===== src/rtl/mem_arbiter_n.sv =====
// mem_arbiter_n: N-channel cacheline arbiter in front of a single memory port.
// One transaction is in flight at a time. The state machine walks
// IDLE -> BUSY -> DONE -> IDLE.
// Optional feature: define MEM_ARB_RR_EN for round-robin selection.
// Without it, selection is fixed priority (lowest index wins) and no pointer register exists.
//
// Handshake: a channel's ch_read/ch_write is a level-held valid. It stays up until
// that channel's ch_resp bit pulses for one cycle, which marks completion.
// On the memory side, mem_read/mem_write is a level-held valid that stays up
// until mem_resp is seen high at a rising edge.
module mem_arbiter_n #(
  parameter int NUM_CH = 3,
  parameter int LINE_W = 256,
  parameter int ADDR_W = 32
) (
  input  logic                     clk,
  input  logic                     reset_n,
  input  logic [NUM_CH-1:0]        ch_read,
  input  logic [NUM_CH-1:0]        ch_write,
  input  logic [NUM_CH*ADDR_W-1:0] ch_address,
  input  logic [NUM_CH*LINE_W-1:0] ch_wdata,
  output logic [LINE_W-1:0]        ch_rdata,
  output logic [NUM_CH-1:0]        ch_resp,
  output logic                     mem_read,
  output logic                     mem_write,
  output logic [ADDR_W-1:0]        mem_address,
  output logic [LINE_W-1:0]        mem_wdata,
  input  logic [LINE_W-1:0]        mem_rdata,
  input  logic                     mem_resp,
  // Debug view of the FSM: 0 = IDLE, 1 = BUSY, 2 = DONE
  output logic [1:0]               state_o
);

  localparam int IDX_W = (NUM_CH > 1) ? $clog2(NUM_CH) : 1;

  typedef enum logic [1:0] {
    ST_IDLE = 2'd0,
    ST_BUSY = 2'd1,
    ST_DONE = 2'd2
  } state_e;

  state_e              state_q, state_d;
  logic [ADDR_W-1:0]   addr_q, addr_d;
  logic [LINE_W-1:0]   wdata_q, wdata_d;
  logic                wr_q, wr_d;
  logic [IDX_W-1:0]    idx_q, idx_d;

  logic [NUM_CH-1:0]   req;
  logic                grant_vld;
  logic [IDX_W-1:0]    grant_idx;

  // Read+write on the same channel counts as a write later; here it is just "requesting".
  assign req = ch_read | ch_write;

`ifdef MEM_ARB_RR_EN
  logic [IDX_W-1:0]    last_q, last_d;

  // Round-robin pick: scan starting one past the last granted channel.
  always_comb begin
    int cand;
    grant_vld = 1'b0;
    grant_idx = '0;
    cand      = 0;
    for (int k = 1; k <= NUM_CH; k++) begin
      cand = (int'({1'b0, last_q}) + k) % NUM_CH;
      if (!grant_vld && req[cand]) begin
        grant_vld = 1'b1;
        grant_idx = IDX_W'(cand);
      end
    end
  end

  // Pointer moves only when a grant is actually taken in IDLE.
  always_comb begin
    last_d = last_q;
    if (state_q == ST_IDLE && grant_vld) begin
      last_d = grant_idx;
    end
  end

  // Pointer register; resets so that channel 0 is searched first.
  always_ff @(posedge clk or negedge reset_n) begin
    if (!reset_n) begin
      last_q <= IDX_W'(NUM_CH - 1);
    end else begin
      last_q <= last_d;
    end
  end
`else
  // Fixed priority pick: scan downwards so the lowest requesting index wins.
  always_comb begin
    grant_vld = 1'b0;
    grant_idx = '0;
    for (int k = NUM_CH - 1; k >= 0; k--) begin
      if (req[k]) begin
        grant_vld = 1'b1;
        grant_idx = IDX_W'(k);
      end
    end
  end
`endif

  // Next state and transaction capture. Channel inputs are only looked at in IDLE.
  always_comb begin
    state_d = state_q;
    addr_d  = addr_q;
    wdata_d = wdata_q;
    wr_d    = wr_q;
    idx_d   = idx_q;
    case (state_q)
      ST_IDLE: begin
        if (grant_vld) begin
          state_d = ST_BUSY;
          addr_d  = ch_address[grant_idx*ADDR_W +: ADDR_W];
          wdata_d = ch_wdata[grant_idx*LINE_W +: LINE_W];
          wr_d    = ch_write[grant_idx];
          idx_d   = grant_idx;
        end
      end
      ST_BUSY: begin
        if (mem_resp) begin
          state_d = ST_DONE;
        end
      end
      ST_DONE: begin
        state_d = ST_IDLE;
      end
      default: begin
        state_d = ST_IDLE;
      end
    endcase
  end

  // State and latched transaction registers. Reset abandons any transaction in flight.
  always_ff @(posedge clk or negedge reset_n) begin
    if (!reset_n) begin
      state_q <= ST_IDLE;
      addr_q  <= '0;
      wdata_q <= '0;
      wr_q    <= 1'b0;
      idx_q   <= '0;
    end else begin
      state_q <= state_d;
      addr_q  <= addr_d;
      wdata_q <= wdata_d;
      wr_q    <= wr_d;
      idx_q   <= idx_d;
    end
  end

  // Memory side is driven purely from the latched registers.
  assign mem_read    = (state_q == ST_BUSY) && !wr_q;
  assign mem_write   = (state_q == ST_BUSY) && wr_q;
  assign mem_address = addr_q;
  assign mem_wdata   = wdata_q;

  // Completion is combinational in the cycle mem_resp arrives; rdata is a plain broadcast.
  assign ch_resp  = (state_q == ST_BUSY && mem_resp) ? (NUM_CH'(1) << idx_q) : '0;
  assign ch_rdata = mem_rdata;
  assign state_o  = state_q;

endmodule


===== config.mk =====
export PLATFORM = asap7
export DESIGN_NAME = mem_arbiter_n
export DESIGN_NICKNAME = d
export VERILOG_FILES = /design/src/rtl/mem_arbiter_n.sv
export SDC_FILE = /design/constraint.sdc
export NUM_CORES = 1
export LEC_CHECK = 0
export BUFFER_PORTS_ARGS = -buffer_cell BUFx2_ASAP7_75t_R
export CAP_MARGIN = 20
export CORE_AREA = 1.2 1.2 56.9 57.1
export CORNER = BC
export DETAILED_ROUTE_END_ITERATION = 8
export DIE_AREA = 0 0 58.1 58.3
export GPL_ROUTABILITY_DRIVEN = 0
export HOLD_SLACK_MARGIN = 6.0
export SYNTH_ARGS = -nofsm -noshare
export SYNTH_HDL_FRONTEND = slang
export SYNTH_SLANG_ARGS = --single-unit
export TNS_END_PERCENT = 30

===== constraint.sdc =====
# times in ps, capacitances in fF
create_clock -name clk -period 340 [get_ports clk]
set_input_delay 0 -clock clk [delete_from_list [all_inputs] [get_ports clk]]
set_output_delay 0 -clock clk [all_outputs]
set_load 2 [all_outputs]

==> impl_metrics.json <==
{
  "status": "finished, violations left",
  "failed_checks": "hold timing",
  "rr_startpoint": "state_o[1]",
  "avgSynthCellArea_um2": 0.142,
  "period_minus_slack_ps": 313,
  "drt_iter0_markers": 896,
  "clock_skew_ps": 7.99,
  "hold_buffers": 799,
  "vdd_drop_max_v": 0.00811,
  "setup_viol": 0,
  "whs_path_depth": 3,
  "hp-start": "ch_wdata[90]",
  "post-place-ws_ps": 73.9,
  "min_period_over_period_pct": 92.1,
  "rows": 206,
  "tightest_slew_ps": 211,
  "yosysUniqueCellTypes": 23,
  "clk_pin_slew_ps": 14,
  "syn_inst": 2246,
  "core_region_area_mm2": 0.00309,
  "gr-total-overflow": 0,
  "area_delta_synth_final_pct": 71.3,
  "power_mw": 12.0,
  "grt_pass1_vias": 30500,
  "power.density_mw_per_mm2": 21900,
  "synth-main-ff-cell": "DFFASRHQNx1",
  "ant_nets": 0,
  "p_comb_share_pct": 65.2,
  "setup_slack_ps": 26.9,
  "wl_per_cell_um": 3.83,
  "p_int_mw": 6.80,
  "clock-root-buffer": "BUFx16f",
  "clkPwrFrac_pct": 11.9,
  "critical_path_class": "flip-flop to flip-flop",
  "worst_r2r_endpoint": "mem_wdata[210]",
  "cts_max_level": 1,
  "netlist_area_um2": 318,
  "pwr-share-seq_pct": 22.9,
  "drc": 0,
  "fmaxAchievable_ghz": 3.19,
  "pin_count": 1680,
  "reg2reg_slack_ps": 27,
  "clock_latency_ps": 74,
  "relSlewSlack_pct": 34.1,
  "clk_path_buf_depth": 3,
  "initial_core_util_pct": 10.3,
  "dr.pass1.iters": 6,
  "drive_above_1_share_pct": 60.0,
  "die_h_um": 58.3,
  "dp.final_hpwl_mm": 17.7,
  "reg2regPathDepth": 8,
  "die_x_um": 58.1,
  "grt_pass1_wl_mm": 26.5,
  "tns_ps": 0,
  "wirelength_mm": 22.0,
  "async_flop_share_pct": 100,
  "cts_tree": "built",
  "rsz0062_at_grt": "false",
  "synth_seq_area_share_pct": 34.9,
  "cap_viol_max_count": 0,
  "endpoint_kind": "flip-flop",
  "cts_buffers": 20,
  "hold_ws_ps": -53.1,
  "port_buffers": 1167,
  "swShare_pct": 43.1,
  "path_max_fanout": 38,
  "ys_warn_count": 1,
  "whs_endpoint": "mem_wdata[90]",
  "dr_total_vias": 38800,
  "dieArea_mm2": 0.00339,
  "viasPerCell": 6.76,
  "nNetsFinal": 6239,
  "total_switching_power_mw": 5.15,
  "hold_violations": 248,
  "slew_violations": 0,
  "antennaDiodeCount": 0,
  "hold_class": "primary input to flip-flop",
  "p_leak_nw": 253,
  "ys_ff_latch": 293,
  "arrival_ps": 376,
  "cts_setup_buffers": 0,
  "grt_max_degree": 78,
  "grt_usage_pct": 7.03,
  "required_ps": 403,
  "crit_path_start_kind": "flip-flop",
  "clock-sinks": 293
}
worst max-delay path, stage by stage, from the launching register on:
cell and delay, ps:
DFFASRHQNx1 56, OA211x2 45, AO21x2 37, BUFx3 29, BUFx6f 23, OAI22x1 22, BUFx2 18, BUFx2 12
BUFx2 12
layer usage:
layer,wire length (µm),track usage [%],part of all wire [%],up-vias
M5,2090,3.94,9.5,242
M6,353,1.14,1.6,38
M4,3970,5.24,18,1205
M7,28,0,0.13,-
M2,6710,13.7,31,20000
M3,8840,11.7,40,4166
M1,-,-,-,13200
layout make-up:
cell class              count  area [µm²]
repair buffers           3030         225
flip-flops and latches    293         111
inverters                 294        12.9
fillers                 11600        2550
multi-input cells        1178         154
well taps                 620        18.1
tie cells                 293        12.8
clock inverters            12        2.10
clock buffers              24        9.05
power by group through the flow:
| stage | clock [mW] | combinational, mW | sequential [mW] |
|---|---|---|---|
| floorplan | 0 | 3.77 | 2.61 |
| global placement | 0 | 5.24 | 2.73 |
| detailed placement | 0 | 5.27 | 2.73 |
| CTS | 1.46 | 6.46 | 2.71 |
| global route | 1.50 | 8.15 | 2.75 |
| finish | 1.42 | 7.80 | 2.73 |
synthesized netlist by cell type (all sizes together), types with 2 or more instances:
| cell type | instances | area (µm²) |
|---|---|---|
| AND2 | 2 | 0.175 |
| OA211 | 2 | 0.233 |
| AOI21 | 290 | 33.8 |
| AOI211 | 288 | 50.4 |
| DFFASRHQN | 293 | 111 |
| AO21 | 2 | 0.175 |
| INV | 294 | 12.9 |
| NAND2 | 2 | 0.233 |
| AND3 | 294 | 25.7 |
| BUF | 480 | 40.5 |
| NOR2 | 7 | 0.671 |
| OAI22 | 288 | 42.0 |
kinds of logic after synthesis:
logic type	after synthesis	share of synthesized area [%]
DFF	293	34.9
other	1	0.0137
and+or+nand+nor	307	8.48
buffers and inverters	774	16.8
AOI/OAI and AO/OA	871	39.8
per-stage QoR:
| stage | cell area (µm²) | cells | hold WS [ps] | utilization [%] |
|---|---|---|---|---|
| floorplan | 331 | 2538 | -16.9 | - |
| global placement | 405 | 3948 | 0.0412 | 13.1 |
| detailed placement | 405 | 3949 | 0.0412 | 13.1 |
| CTS | 475 | 4784 | -105 | 15.3 |
| global route | 545 | 5744 | -65.7 | 17.6 |
| finish | 545 | 5744 | -53.1 | 17.6 |
how the worst max path moves through the flow:
stage,depth (start not counted),from,endpoint
2_1_floorplan,7,state_o[1],mem_wdata[218]
3_3_place_gp,4,state_o[1],mem_wdata[131]
3_5_place_dp,7,ch_write[1],mem_wdata[116]
4_1_cts,7,state_o[1],mem_wdata[129]
5_1_grt,8,state_o[1],mem_wdata[185]
6_report,8,state_o[1],mem_wdata[210]
flip-flops by register name, summed over array words and instances, names as in the netlist:
signal,count
mem_wdata,256
idx_q,2
mem_address,32
wr_q,1
state_o,2
cell usage in the layout, fill, tap and decap left out, types with 2 or more instances in the layout:
cell	count
AOI21x1	290
AND3x1	294
INVx1	294
NOR2x2	2
BUFx3	71
TIEHIx1	293
BUFx2	2926
OA211x2	2
BUFx24	18
AOI211x1	288
INVx5	3
BUFx16f	5
OAI22x1	288
INVx4	2
DFFASRHQNx1	293
BUFx6f	33
INVx3	3
CKINVDCx6p67	2
NOR2x1	5
Note: power is estimated with default switching activity, not from simulation.
